### src/rtl/pe_pkg.sv
// pe_pkg: shared constants and types for the pe_add1 input-lane sequencer.
package pe_pkg;
    localparam int NLANE = 4;
    localparam int W     = 64;
    localparam int LENW  = 32;
    typedef enum logic [1:0] {IDLE, HDR, PAY, FIN} seq_state_t;
    typedef logic [W-1:0]    word_t;
    typedef logic [LENW-1:0] len_t;
endpackage

### src/rtl/pe_seq_lane.sv
// pe_seq_lane: one lane's header+payload sequencer with backpressure.
// Optional stall counter enabled by PE_SEQ_STALL_CNT_EN.
module pe_seq_lane
    import pe_pkg::*;
(
`ifdef PE_SEQ_STALL_CNT_EN
    output logic [31:0]     stall_cnt,
`endif
    input  logic            clk,
    input  logic            rst_n,
    input  logic            go,
    input  logic [W-1:0]    dest,
    input  logic [LENW-1:0] len,
    output logic            busy,
    output logic            done,
    output logic [W-1:0]    d,
    output logic            d_valid,
    input  logic            d_bp
);
    seq_state_t state_q, state_d;
    word_t      dest_q, dest_d;
    len_t       len_q, len_d, cnt_q, cnt_d;
    logic       xfer;

    assign busy    = state_q != IDLE;
    assign done    = state_q == FIN;
    assign d_valid = state_q == HDR || state_q == PAY;
    assign d       = state_q == HDR ? dest_q : state_q == PAY ? word_t'(cnt_q) : '0;
    assign xfer    = d_valid && !d_bp;

    // Terminal compare on cnt_q == len_q-1 happens before the increment, so CNT never wraps.
    always_comb begin
        state_d = state_q;
        dest_d  = dest_q;
        len_d   = len_q;
        cnt_d   = cnt_q;
        case (state_q)
            IDLE: if (go) begin
                state_d = HDR;
                dest_d  = dest;
                len_d   = len;
                cnt_d   = '0;
            end
            HDR: if (xfer) state_d = (len_q != '0) ? PAY : FIN;
            PAY: if (xfer) begin
                cnt_d   = cnt_q + len_t'(1);
                state_d = (cnt_q == len_q - len_t'(1)) ? FIN : PAY;
            end
            default: state_d = IDLE;
        endcase
    end

    always_ff @(posedge clk or negedge rst_n) begin
        if (!rst_n) begin
            state_q <= IDLE;
            dest_q  <= '0;
            len_q   <= '0;
            cnt_q   <= '0;
        end else begin
            state_q <= state_d;
            dest_q  <= dest_d;
            len_q   <= len_d;
            cnt_q   <= cnt_d;
        end
    end

`ifdef PE_SEQ_STALL_CNT_EN
    logic [31:0] stall_q, stall_d;
    always_comb
        stall_d = (state_q == IDLE && go) ? '0 :
                  (d_valid && d_bp && stall_q != '1) ? stall_q + 32'd1 : stall_q;
    always_ff @(posedge clk or negedge rst_n) begin
        if (!rst_n) stall_q <= '0;
        else        stall_q <= stall_d;
    end
    assign stall_cnt = stall_q;
`endif
endmodule

### src/rtl/pe_seq_ctrl.sv
// pe_seq_ctrl: NLANE independent command sequencers feeding the pe_add1 input lanes.
// Define PE_SEQ_STALL_CNT_EN to add the per-lane STALL_CNT output.
module pe_seq_ctrl
    import pe_pkg::*;
(
`ifdef PE_SEQ_STALL_CNT_EN
    output logic [NLANE-1:0][31:0]     STALL_CNT,
`endif
    input  logic                       CLK,
    input  logic                       RST,
    input  logic [NLANE-1:0]           GO,
    input  logic [NLANE-1:0][W-1:0]    DEST,
    input  logic [NLANE-1:0][LENW-1:0] LEN,
    output logic [NLANE-1:0]           BUSY,
    output logic [NLANE-1:0]           DONE,
    output logic [NLANE-1:0][W-1:0]    D,
    output logic [NLANE-1:0]           D_VALID,
    input  logic [NLANE-1:0]           D_BP
);
    for (genvar i = 0; i < NLANE; i++) begin : g_lane
        pe_seq_lane u_lane (
`ifdef PE_SEQ_STALL_CNT_EN
            .stall_cnt (STALL_CNT[i]),
`endif
            .clk       (CLK),
            .rst_n     (RST),
            .go        (GO[i]),
            .dest      (DEST[i]),
            .len       (LEN[i]),
            .busy      (BUSY[i]),
            .done      (DONE[i]),
            .d         (D[i]),
            .d_valid   (D_VALID[i]),
            .d_bp      (D_BP[i])
        );
    end
endmodule

### config.mk
export PLATFORM = asap7
export DESIGN_NAME = pe_seq_ctrl
export DESIGN_NICKNAME = d
export VERILOG_FILES = /design/src/rtl/pe_pkg.sv /design/src/rtl/pe_seq_lane.sv /design/src/rtl/pe_seq_ctrl.sv
export SDC_FILE = /design/constraint.sdc
export NUM_CORES = 1
export LEC_CHECK = 0
export BUFFER_PORTS_ARGS = -buffer_cell BUFx2_ASAP7_75t_R
export CORE_UTILIZATION = 35
export CORNER = BC
export CTS_BUF_LIST = BUFx16f_ASAP7_75t_R
export DETAILED_ROUTE_END_ITERATION = 10
export PLACE_DENSITY_LB_ADDON = 0.12
export SLEW_MARGIN = 0
export SYNTH_ARGS = -nofsm -noshare
export SYNTH_HDL_FRONTEND = slang
export SYNTH_SLANG_ARGS = --single-unit
### constraint.sdc
# times in ps, capacitances in fF
create_clock -name CLK -period 329 [get_ports CLK]
set_input_delay 32.9 -clock CLK [delete_from_list [all_inputs] [get_ports CLK]]
set_output_delay 32.9 -clock CLK [all_outputs]
set_load 0.5 [all_outputs]
==> results of run 1 <==
-- critical path, stage by stage (launching register included) --
cell	delay, ps
DFFASRHQNx1_ASAP7_75t_R	43
OR4x1_ASAP7_75t_R	34
OR5x1_ASAP7_75t_R	41
OR4x1_ASAP7_75t_R	31
OR4x1_ASAP7_75t_R	34
OR5x1_ASAP7_75t_R	46
OR5x1_ASAP7_75t_R	37
XOR2x2_ASAP7_75t_R	25
AND2x2_ASAP7_75t_R	14
-- placed cells by master, fill, tap and decap left out, drive strengths merged, types with 26 or more instances in the layout --
| cell | n |
|---|---|
| BUF | 1971 |
| NOR2 | 531 |
| DFFASRHQN | 520 |
| TIEHI | 520 |
| AO21 | 423 |
| AND3 | 137 |
| OAI22 | 131 |
| XNOR2 | 123 |
| INV | 93 |
| AND2 | 89 |
| XOR2 | 85 |
| NAND2 | 79 |
| OR3 | 71 |
| AND4 | 69 |
| OAI21 | 51 |
| AND5 | 41 |
| OR4 | 39 |
| OR2 | 33 |
| OR5 | 26 |
-- power by group through the flow --
stage | sequential (mW) | combinational (mW) | clock, mW
final | 2.12 | 1.25 | 1.81
after global routing | 2.12 | 1.31 | 1.91
after CTS | 2.12 | 1.20 | 1.85
after detailed placement | 2.17 | 1.04 | 0
after global placement | 2.17 | 1.04 | 0
after floorplan | 2.18 | 0.618 | 0
-- per-stage QoR --
step	cells	util	hold WS, ps	setup WS [ps]	total power [mW]
floorplan	3369	-	16.0	0.521	2.80
global placement	4271	0.416	44.6	13.8	3.21
detailed placement	4271	0.416	45.0	13.0	3.21
CTS	5194	0.478	-31.2	0.146	5.17
global route	5453	0.494	-0.811	-0.326	5.34
finish	5453	0.494	4.83	5.37	5.18
-- final cells by class --
cell class	instances	area (µm²)	share of cell area
multi-input cells	2024	210	0.350
tie cells	520	22.7	0.0379
inverters	71	3.11	0.00517
flip-flops and latches	520	197	0.328
well taps	323	9.42	0.0157
repair buffers	1940	146	0.243
clock inverters	24	2.14	0.00357
clock buffers	31	9.94	0.0166
-- cell usage after synthesis, drive strengths merged (16+ instances only) --
library cell	instances	area share
NOR2	531	0.11
DFFASRHQN	520	0.46
AO21	423	0.087
BUF	235	0.040
AND3	137	0.028
OAI22	131	0.045
XNOR2	123	0.046
AND2	89	0.018
XOR2	85	0.032
NAND2	78	0.016
INV	71	0.0073
OR3	71	0.015
AND4	69	0.017
OAI21	51	0.014
AND5	41	0.011
OR4	39	0.0093
OR2	33	0.0068
OR5	26	0.0071
OA211	17	0.0046
OA21	16	0.0038
-- worst min path at each step --
stage / from / end / slack (ps) / cells after the start
floorplan: RST / g_lane[0].u_lane.cnt_q[0] / 16 / 0
global placement: D_BP[0] / g_lane[0].u_lane.state_q[1] / 45 / 2
detailed placement: D_BP[0] / g_lane[0].u_lane.state_q[1] / 45 / 2
CTS: DEST[130] / g_lane[2].u_lane.dest_q[2] / -31 / 2
global route: LEN[34] / g_lane[1].u_lane.len_q[2] / -0.8 / 4
finish: LEN[36] / g_lane[1].u_lane.len_q[4] / 5 / 4
-- cells by family (layout without fill, tap and decap cells) --
kind of cell               Yosys count  in the layout
adders and majority gates            3              3
DFF                                520            520
AOI/OAI and AO/OA                  678            678
other                                1            520
xor gates and xnor gates           208            208
and+or+nand+nor                   1134           1135
buffers and inverters              306           2066
-- what timing repair did --
| item | 4_1_cts | 5_1_grt |
|---|---|---|
| gates resized for setup | 0 | 1 |
| setup buffers | 0 | 4 |
| hold endpoints to repair | 450 | 105 |
| hold buffers | 868 | 254 |
| endpoints found under the setup margin | 0 | 47 |
-- metal layers --
layer / wire [µm] / vias up / global-route usage
M1: - / 13800 / -
M2: 4930 / 20300 / 0.252
M3: 5680 / 1970 / 0.200
M4: 1260 / 388 / 0.0373
M5: 452 / 6 / 0.0226
M6: 0 / 0 / 0
M7: 0 / - / 0
-- registers in the layout, indices dropped and copies added, names as in the netlist --
name                   count
g_lane.u_lane.state_q      8
g_lane.u_lane.cnt_q      128
g_lane.u_lane.dest_q     256
g_lane.u_lane.len_q      128
==> impl_results.md, run 1 <==
- Vertical die dimension: 36.9 µm
- Vias in the first global route: 32,400
- Class of the most critical hold timing path: in -> reg
- Finished layout cell area: 600 µm²
- Placer Congestion: approximately 0.59
- Max Clock Skew: a little under 9 ps
- Finish-stage setup viols: 0
- Clk Tree Root Cell: BUFx16f_ASAP7_75t_R
- # port buffers: ~660
- Final #Nets: around 5,500
- Number of synthesized register bits: 520
- Synth unique cells: 34
- Final cycle utilization of the critical path: 0.984
- Critical Path End: g_lane[0].u_lane.cnt_q[28]
- Max Freq: 3.09 GHz
- Internal Power: 3.65 mW
- Drt first-iter violations: 906
- Die X: 36.9 µm
- IR Drop Worst-Case VDD: about 5.5 mV
- Final sum of negative setup slack: 0 ps
- Start-to-end type of the worst setup path: reg -> reg
- Startpoint type of the worst setup path: flop
- Area of the placeable core: roughly 1200 µm²
- Drc violations: 0
- Worst-path fanout max: 4
- Post-layout minimum cycle time: 324 ps
- Gate Count Post-Synth: ~2,900
- Reg-to-reg slack, setup: ~5.4 ps
- Largest net degree at the start of global routing: between 60 and 70
- Nature of the critical path endpoint: flop
- Initial core utilization: 0.351
- Number of hold-slack violations in the final timing report: 0
- Yosys Warn Count: 1
- Share of synthesized area occupied by flip-flops and latches: 0.462
- Number of clock sinks: 520
- Buffer levels on the longest clock path: 3
- Leakage: 366 nW
- Die footprint: approximately 1400 µm²
- Total power per unit cell area: around 8600 nW/µm²
- Synth Flop Type: DFFASRHQNx1_ASAP7_75t_R
- Half-perimeter wire length of the detailed placement result: between 8000 and 9000 µm
- Worst reg2reg endpoint: g_lane[0].u_lane.cnt_q[28]
- Total global routing overflow: 0
- Vias per Instance: between 6 and 7
- Global-route wire length before repair: 18,100 µm
- Logic gate share of total power: 0.241
- Relative area change from synthesis to final layout: 40.7%
- Clk network pwr share: 0.350
- Required @ worst endpoint: approximately 380 ps
- Worst R2R Start: g_lane[0].u_lane.cnt_q[3]
- Launch point of the worst path: g_lane[0].u_lane.cnt_q[3]
- Clock network latency to the later pin of the worst-skew pair: about 71 ps
- I/O pin total: between 600 and 700
- Count of nets left with antenna violations after detail routing: 0
- Largest family of logic cells by synthesized area: simple AND/OR/NAND/NOR gates
- Diodes inserted: 0
- Compound-gate portion of the synthesized area: 0.167
- Max-cap violations: 0
- Xor and xnor area share after synthesis: 0.0782
- Share of synthesized cell area in and, or, nand and nor gates: 0.244
- Num CTS Buffers: 30
- Length of the first detailed-routing pass in iterations: 6
- Outcome: complete, no violations
- Fraction of the mapped netlist area in adder cells: 0.000923
- Summed instance area of the synthesized netlist: 427 µm²
- Aggregate routed wire length: 12,300 µm
- Crit path DAT: between 300 and 400 ps
- Share of flip-flops with an asynchronous set or reset after synthesis: 1.00
- CTS tree: done
- Depth of the worst register-to-register path: 8
- Placed cell area: 506 µm²
- H-tree depth: 1
- Share of power burned in registers: 0.409
- Switch Pwr: roughly 1.5 mW
- GRT Util Overall: 0.104
- Transition time at the pin with the least slew margin: roughly 220 ps
- Clock slew seen by the registers of the worst setup and hold paths: about 15 ps
- Number of placement rows: approximately 130
- Mean routed wirelength per cell: between 2 and 2.5 µm
- Overall via count from detail_route: between 30,000 and 40,000
- Filler Cell Count: between 6,000 and 7,000
- Switching portion of total power: 0.295
- Number of pins exceeding their max-slew limit in the final report: 0
- Max-slew headroom: 0.300
- Mean area per synthesized cell: 0.150 µm²
- Ratio of cells with drive above 1 in the final layout: 0.463
(Power assumes the default switching activity.)
==> inputs of run 2 (changes only) <==
--- a/config.mk
+++ b/config.mk
@@ -6,6 +6,7 @@
 export NUM_CORES = 1
 export LEC_CHECK = 0
 export BUFFER_PORTS_ARGS = -buffer_cell BUFx2_ASAP7_75t_R
+export CORE_MARGIN = 3
 export CORE_UTILIZATION = 35
 export CORNER = BC
 export CTS_BUF_LIST = BUFx16f_ASAP7_75t_R
==> run 2 against run 1 <==
  * Clock power is essentially flat
  * Utilization is 0.51 points higher
  * Non-clock buffer count rose by 29
  * Sequential share of layout area down 0.083 points
  * Worst hold slack better by 1.6 ps
  * Clock skew down 0.66 ps
  * Register-to-register slack improved by 5 ps
  * Combinational power barely moved
  * Critical path type unchanged
==> impl_results.md, run 2 (synthesis gave the netlist of run 1 again) <==
- Reg-to-reg slack, setup: 11 ps (+5 ps)
- CTS tree: done
- Half-perimeter wire length of the detailed placement result: 10,300 µm (+16%)
- Num CTS Buffers: 30 (unchanged)
- Required @ worst endpoint: 378 ps (about the same)
- Diodes inserted: 0 (unchanged)
- Finish-stage setup viols: 0 (unchanged)
- Overall via count from detail_route: 36,500 (+0.26%)
- Number of clock sinks: 520 (unchanged)
- # port buffers: 661 (unchanged)
- Switch Pwr: 1.53 mW (about the same)
- Global-route wire length before repair: 19,500 µm (+7.7%)
- Worst reg2reg endpoint: g_lane[0].u_lane.cnt_q[29]
- Clock network latency to the later pin of the worst-skew pair: 67 ps (-4 ps)
- Unrepaired setup endpoints after global routing: false
- Total power per unit cell area: 8610 nW/µm² (-0.24%)
- Initial core utilization: 0.354 (+0.00274)
- Total design power: 5.18 mW (about the same)
- Worst-path fanout max: 5 (+1)
- Ratio of cells with drive above 1 in the final layout: 0.466 (+0.00302)
- Multi-input combinational cell area: 210 µm² (about the same)
- Mean routed wirelength per cell: 2.49 µm (+10%)
- Largest net degree at the start of global routing: 80 (+18%)
- Number of hold-slack violations in the final timing report: 0 (unchanged)
- Number of pins exceeding their max-slew limit in the final report: 0 (unchanged)
- Vias per Instance: 6.67 (-0.24%)
- Max Freq: 3.14 GHz (+1.6%)
- Vertical die dimension: 40.9 µm (+11%)
- Length of the first detailed-routing pass in iterations: 4 (-2)
- Final sum of negative setup slack: 0 ps (unchanged)
- I/O pin total: 662 (unchanged)
- Drc violations: 0 (unchanged)
- H-tree depth: 1 (unchanged)
- Post-layout minimum cycle time: 318 ps (-5.16 ps)
- Largest registers: g_lane.u_lane.dest_q (256), g_lane.u_lane.cnt_q (128), g_lane.u_lane.len_q (128)
- Share of power burned in registers: 0.409 (about the same)
- GRT Util Overall: 0.0932 (-0.0108)
- Placer Congestion: 0.571 (-2.6%)
- Clk network pwr share: 0.348 (-0.002)
- Buffer levels on the longest clock path: 3 (unchanged)
- Placed cell area: 506 µm² (about the same)
- Most frequent standard cell in the layout excluding fill and tap cells: BUFx2_ASAP7_75t_R
- Transition time at the pin with the least slew margin: 214 ps (-9.96 ps)
- Filler Cell Count: 6,603 (-0.87%)
- Most frequent cells in the layout: BUFx2_ASAP7_75t_R (1,806), NOR2x1_ASAP7_75t_R (531), DFFASRHQNx1_ASAP7_75t_R (520), TIEHIx1_ASAP7_75t_R (520), AO21x1_ASAP7_75t_R (423)
- Depth of the worst register-to-register path: 9 (+1)
- Worst R2R Start: g_lane[0].u_lane.cnt_q[2]
- Relative area change from synthesis to final layout: 41.0%
- Nature of the critical path endpoint: flop
- Area of all sequential standard cells: 197 µm² (unchanged)
- Aggregate routed wire length: 13,600 µm (+11%)
- Class of the most critical hold timing path: in -> async
- Internal Power: 3.65 mW (about the same)
- Start-to-end type of the worst setup path: reg -> reg
- IR Drop Worst-Case VDD: 7.19 mV (+32%)
- Leakage: 368 nW (+0.59%)
- Final cycle utilization of the critical path: 0.968 (-0.0157)
- Max-slew headroom: 0.331 (+0.0311)
- Die footprint: 1670 µm² (+23%)
- Area of the placeable core: 1210 µm² (-0.78%)
- Switching portion of total power: 0.295 (about the same)
- Number of placement rows: 128 (-0.78%)
- Vias in the first global route: 32,400 (+0.012%)
- Max Clock Skew: 8.25 ps (-0.663 ps)
- Total global routing overflow: 0 (unchanged)
- Outcome: complete, no violations
- Flip-flop count of the largest register, all copies and words added: 256 (unchanged)
- Count of nets left with antenna violations after detail routing: 0 (unchanged)
- Finished layout cell area: 602 µm² (+0.25%)
- Most flop-heavy register: g_lane.u_lane.dest_q
- Logic gate share of total power: 0.243 (+0.002)
- Clock slew seen by the registers of the worst setup and hold paths: 16 ps (about the same)
- Die X: 40.9 µm (+11%)
- Clk Tree Root Cell: BUFx16f_ASAP7_75t_R
- Startpoint type of the worst setup path: flop
- Drt first-iter violations: 720 (-21%)
- Crit path DAT: 368 ps (-6 ps)
- Final #Nets: 5,529 (+0.51%)
- Max-cap violations: 0 (unchanged)
[run 2: cell types whose count changed in the layout (fill, tap and decap cells not counted), moves of 2 or more]
cell and change:
BUFx2_ASAP7_75t_R +24, BUFx3_ASAP7_75t_R +9, BUFx6f_ASAP7_75t_R -5, INVx3_ASAP7_75t_R +4, INVx2_ASAP7_75t_R -2
[run 2: how the worst max path moves through the flow]
stage | start | to | slack (ps) | depth (start not counted)
final | g_lane[0].u_lane.cnt_q[2] | g_lane[0].u_lane.cnt_q[29] | 11 | 9
after global routing | g_lane[2].u_lane.state_q[1] | D[129] | 1 | 4
after CTS | g_lane[0].u_lane.cnt_q[3] | g_lane[0].u_lane.cnt_q[29] | 5 | 9
after detailed placement | g_lane[0].u_lane.cnt_q[3] | g_lane[0].u_lane.cnt_q[29] | 17 | 9
after global placement | g_lane[0].u_lane.cnt_q[2] | g_lane[0].u_lane.cnt_q[29] | 19 | 9
after floorplan | g_lane[0].u_lane.cnt_q[2] | g_lane[0].u_lane.cnt_q[28] | 0.5 | 8
[run 2: critical path: stages (launching register included)]
cell and delay [ps]:
DFFASRHQNx1_ASAP7_75t_R 43, OR4x1_ASAP7_75t_R 33, OR5x1_ASAP7_75t_R 38, BUFx3_ASAP7_75t_R 19, OR5x1_ASAP7_75t_R 33, OR5x1_ASAP7_75t_R 38, OR3x1_ASAP7_75t_R 27, OR4x1_ASAP7_75t_R 29
XOR2x2_ASAP7_75t_R 25, AND2x2_ASAP7_75t_R 14
[run 2: area by class of cell]
class / instances / share of cell area
sequential: 520 / 0.328
inverter: 71 / 0.00516
clock inverter: 25 / 0.00320
clock buffer: 31 / 0.0165
multi-input combinational: 2023 / 0.349
timing repair buffer: 1969 / 0.245
tie: 520 / 0.0378
tap: 321 / 0.0156
[run 2: power by group through the flow]
stage	Clock [mW]	Combinational [mW]	Sequential (mW)
after floorplan	0	0.618	2.18
after global placement	0	1.05	2.17
after detailed placement	0	1.05	2.17
after CTS	1.84	1.21	2.12
after global routing	1.90	1.32	2.12
final	1.81	1.26	2.12
[run 2: layer usage]
layer	track usage	wire, µm	vias to the layer above
M1	-	-	13800
M2	0.197	4870	20300
M3	0.179	6230	1939
M4	0.0478	1660	442
M5	0.0342	877	4
M6	0	0	0
M7	0	0	-
[run 2: timing repair]
action | CTS | global route
hold endpoints to repair | 459 | 138
gates resized for setup | 0 | 1
hold buffers | 867 | 279
setup buffers | 0 | 4
endpoints found under the setup margin | 0 | 25
[run 2: through the flow]
stage	utilization	worst slack, ps	hold slack (ps)	instances
2_1_floorplan	-	0.521	16.0	3369
4_1_cts	0.482	4.77	-31.2	5197
6_report	0.499	10.5	6.43	5480
3_3_place_gp	0.420	19.2	45.2	4274
5_1_grt	0.499	1.05	0.155	5480
3_5_place_dp	0.420	17.3	45.3	4274
==> inputs of run 3 (changes only) <==
--- a/config.mk
+++ b/config.mk
@@ -5,13 +5,14 @@
 export SDC_FILE = /design/constraint.sdc
 export NUM_CORES = 1
 export LEC_CHECK = 0
+export ABC_AREA = 1
 export BUFFER_PORTS_ARGS = -buffer_cell BUFx2_ASAP7_75t_R
 export CORE_MARGIN = 3
 export CORE_UTILIZATION = 35
 export CORNER = BC
-export CTS_BUF_LIST = BUFx16f_ASAP7_75t_R
 export DETAILED_ROUTE_END_ITERATION = 10
 export PLACE_DENSITY_LB_ADDON = 0.12
+export SETUP_SLACK_MARGIN = 2.0
 export SLEW_MARGIN = 0
 export SYNTH_ARGS = -nofsm -noshare
 export SYNTH_HDL_FRONTEND = slang
==> run 3 against run 2 <==
  * The run now ends with slew limit, setup timing unresolved
  * Power grew to 2.7 times the previous value
  * Sequential share of layout area shrank 2.9 points
  * Non-clock buffer count grew 313
  * Die area grew 6.5%
  * Synthesized cell count grew 18%
  * Clock power grew 9.9%
  * Clock-buffer cell count grew 13
  * Utilization grew 0.94 points
  * Synthesized area grew 7.7%
  * Setup slack lost 12 ps
  * Largest cell class unchanged
  * Largest power group is now combinational logic
==> impl_results.md, run 3 <==
- Global-route wire length before repair: 21,000 µm (+7.4%)
- Ratio of cells with drive above 1 in the final layout: 0.448 (-0.0180)
- Class of the most critical hold timing path: in -> reg
- Synth unique cells: 39 (+15%)
- Area of the placeable core: 1300 µm² (+7.8%)
- Fraction of the mapped netlist area in adder cells: 0 (-0.000923)
- Mean area per synthesized cell: 0.137 µm² (-8.5%)
- Leakage: 333 nW (-9.5%)
- Vias in the first global route: 34,800 (+7.2%)
- Number of synthesized register bits: 520 (unchanged)
- I/O pin total: 662 (unchanged)
- Total power per unit cell area: 21,600 nW/µm² (+150%)
- Synth Flop Type: DFFASRHQNx1_ASAP7_75t_R
- Outcome: finished, violations left
- Number of cells in the finished layout apart from fillers: 6,356 (+16%)
- Worst reg2reg endpoint: g_lane[1].u_lane.dest_q[17]
- Number of pins exceeding their max-slew limit in the final report: 123 (+123)
- M4 routed wirelength: 1510 µm (-9.1%)
- Synth area leaders: DFFASRHQNx1_ASAP7_75t_R (43%), NOR2x1_ASAP7_75t_R (11%), AO21x1_ASAP7_75t_R (8.7%)
- Worst R2R Start: g_lane[1].u_lane.state_q[0]
- Share of synthesized area occupied by flip-flops and latches: 0.429 (-0.0329)
- Most frequent standard cell in the layout excluding fill and tap cells: BUFx2_ASAP7_75t_R
- Length of the first detailed-routing pass in iterations: 4 (unchanged)
- H-tree depth: 1 (unchanged)
- Max-cap violations: 0 (unchanged)
- Xor and xnor area share after synthesis: 0.0657 (-0.0125)
- Die X: 42.2 µm (+3.2%)
- Most flop-heavy register: g_lane.u_lane.dest_q
- Placed cell area: 532 µm² (+5.1%)
- Violated checks: slew limit, setup timing
- Overall via count from detail_route: 40,700 (+11%)
- Launch point of the worst path: g_lane[1].u_lane.state_q[0]
- Most frequent cells in the layout: BUFx2_ASAP7_75t_R (2,230), NOR2x1_ASAP7_75t_R (575), DFFASRHQNx1_ASAP7_75t_R (520), TIEHIx1_ASAP7_75t_R (520), AO21x1_ASAP7_75t_R (456)
- Number of cells after detailed placement: 4,727 (+11%)
- Vertical die dimension: 42.2 µm (+3.2%)
- Startpoint type of the worst setup path: flop
- # port buffers: 661 (unchanged)
- Share of the synthesized area in the top cell type: 0.429 (-0.0329)
- Crit path DAT: 397 ps (+29 ps)
- Largest registers: g_lane.u_lane.dest_q (256), g_lane.u_lane.cnt_q (128), g_lane.u_lane.len_q (128)
- Drt first-iter violations: 716 (-0.56%)
- GRT Util Overall: 0.0931 (-0.000124)
- Max Clock Skew: 9.76 ps (+1.51 ps)
- Critical Path End: g_lane[1].u_lane.dest_q[17]
- Max Freq: 3.02 GHz (-3.7%)
- Total design power: 14.2 mW (+170%)
- Area leader, netlist: DFFASRHQNx1_ASAP7_75t_R
- Largest family of logic cells by synthesized area: simple AND/OR/NAND/NOR gates
- Setup slack of the critical path after layout: -1.64 ps (-12.2 ps)
- Largest net degree at the start of global routing: 133 (+66%)
- Mean routed wirelength per cell: 2.36 µm (-4.9%)
- Nature of the critical path endpoint: flop
- Vias per Instance: 6.40 (-4.0%)
- Aggregate routed wire length: 15,000 µm (+10%)
- Depth of the worst register-to-register path: 5 (-4)
- Flip-flop count of the largest register, all copies and words added: 256 (unchanged)
- Reg-to-reg slack, setup: -2 ps (-12 ps)
- Half-perimeter wire length of the detailed placement result: 10,900 µm (+6.1%)
- Gate Count Post-Synth: 3,355 (+18%)
- Count of nets left with antenna violations after detail routing: 0 (unchanged)
- Drc violations: 0 (unchanged)
- Clk Tree Root Cell: BUFx8_ASAP7_75t_R
- Smallest hold slack: 6.60 ps (+0.169 ps)
- Yosys Warn Count: 1 (unchanged)
- Filler Cell Count: 6,996 (+6.0%)
- Finish-stage setup viols: 1 (+1)
- Buffer levels on the longest clock path: 3 (unchanged)
- Clock slew seen by the registers of the worst setup and hold paths: 14 ps (-2 ps)
- Worst slack at placement: 21.5 ps (+4.15 ps)
- Start-to-end type of the worst setup path: reg -> reg
- Number of placement rows: 133 (+3.9%)
- Unrepaired setup endpoints after global routing: false
- IR Drop Worst-Case VDD: 6.05 mV (-16%)
- Die footprint: 1780 µm² (+6.5%)
- Diodes inserted: 0 (unchanged)
- M3 wire length: 7240 µm (+16%)
- Top post-synthesis cells by count: NOR2x1_ASAP7_75t_R (576), DFFASRHQNx1_ASAP7_75t_R (520), AO21x1_ASAP7_75t_R (456)
- Initial core utilization: 0.354 (about the same)
- Final #Nets: 6,393 (+16%)
- Library cell with the highest instance count after synthesis: NOR2x1_ASAP7_75t_R
- Clock network latency to the later pin of the worst-skew pair: 83 ps (+16 ps)
- Number of clock sinks: 520 (unchanged)
- Num CTS Buffers: 31 (+3.3%)
- Max-slew headroom: -0.386 (-0.717)
- Number of hold-slack violations in the final timing report: 0 (unchanged)
- Summed instance area of the synthesized netlist: 459 µm² (+7.7%)
- Sum of routed wire segments on M2: 5220 µm (+7.3%)
- Compound-gate portion of the synthesized area: 0.174 (+0.00709)
- CTS tree: done
- Post-layout minimum cycle time: 331 ps (+12.2 ps)
- Required @ worst endpoint: 395 ps (+17 ps)
- Transition time at the pin with the least slew margin: 443 ps (+229 ps)
- Share of flip-flops with an asynchronous set or reset after synthesis: 1.00 (unchanged)
- Share of synthesized cell area in and, or, nand and nor gates: 0.263 (+0.0184)
- Placer Congestion: 0.579 (+1.4%)
- Final cycle utilization of the critical path: 1.00 (+0.0370)
- Relative area change from synthesis to final layout: 43.8%
- Finished layout cell area: 661 µm² (+9.8%)
- Total global routing overflow: 0 (unchanged)
- Worst-path fanout max: 108 (+103)
-- run 3: cell count changes in the layout (fill, tap and decap cells not counted), moves of 79 or more --
cell	delta
XNOR2x2_ASAP7_75t_R	-79
BUFx2_ASAP7_75t_R	+424
INVx1_ASAP7_75t_R	+311
NAND2x1_ASAP7_75t_R	+152
AND3x1_ASAP7_75t_R	+118
BUFx3_ASAP7_75t_R	-100
-- run 3: stage by stage --
stage / TNS, ps / util
final: -1.64 / 0.508
after global routing: 0 / 0.508
after CTS: 0 / 0.474
after detailed placement: 0 / 0.409
after global placement: 0 / 0.409
after floorplan: 0 / -
-- run 3: kinds of logic (layout without fill, tap and decap cells) --
family / Yosys count / in the layout
AND/OR/NAND/NOR: 1289 / 1289
XOR/XNOR: 188 / 188
other: 1 / 520
buffers and inverters: 587 / 2736
AO/OA/AOI/OAI: 770 / 770
flip-flops: 520 / 520
-- run 3: where the power goes --
group	internal, mW	leakage, nW	switching, mW	total, mW
sequential	3.44	57.8	1.09	4.53
clock	1.04	12.7	0.941	1.99
combinational	4.18	263	3.55	7.73
total	8.66	333	5.58	14.2
-- run 3: how the worst min path moves through the flow --
stage | start | to | depth (start not counted)
after floorplan | RST | g_lane[0].u_lane.cnt_q[0] | 0
after global placement | g_lane[0].u_lane.cnt_q[12] | g_lane[0].u_lane.cnt_q[12] | 1
after detailed placement | RST | g_lane[3].u_lane.dest_q[7] | 1
after CTS | DEST[56] | g_lane[0].u_lane.dest_q[56] | 2
after global routing | DEST[246] | g_lane[3].u_lane.dest_q[54] | 6
final | DEST[173] | g_lane[2].u_lane.dest_q[45] | 5
-- run 3: layer usage --
metal | part of all wire | global-route usage | vias up
M2 | 0.35 | 0.191 | 22300
M3 | 0.48 | 0.184 | 2130
M1 | - | - | 15700
M6 | 0.000067 | 0 | 2
M5 | 0.070 | 0.0430 | 8
M4 | 0.10 | 0.0391 | 585
M7 | 0.00033 | 0 | -
-- run 3: final cells by class --
cell class,count,area (µm²),share of cell area
clock buffers,44,11.8,0.0178
clock inverters,13,1.91,0.00289
inverters,397,17.5,0.0265
multi-input cells,2247,231,0.350
flip-flops and latches,520,197,0.298
well taps,333,9.71,0.0147
tie cells,520,22.7,0.0344
repair buffers,2282,168,0.255
-- run 3: critical path, cell delays in order (launching register included) --
cell and delay (ps):
DFFASRHQNx1_ASAP7_75t_R 58, AND3x4_ASAP7_75t_R 32, BUFx6f_ASAP7_75t_R 22, NOR2x1_ASAP7_75t_R 31
AO21x1_ASAP7_75t_R 19, BUFx2_ASAP7_75t_R 15
-- run 3: repair_timing --
action	CTS	global route
gates resized for setup	14	4
endpoints found under the hold margin	474	403
setup buffers	1	3
hold buffers	958	609
cloned	0	0
endpoints found under the setup margin	51	43
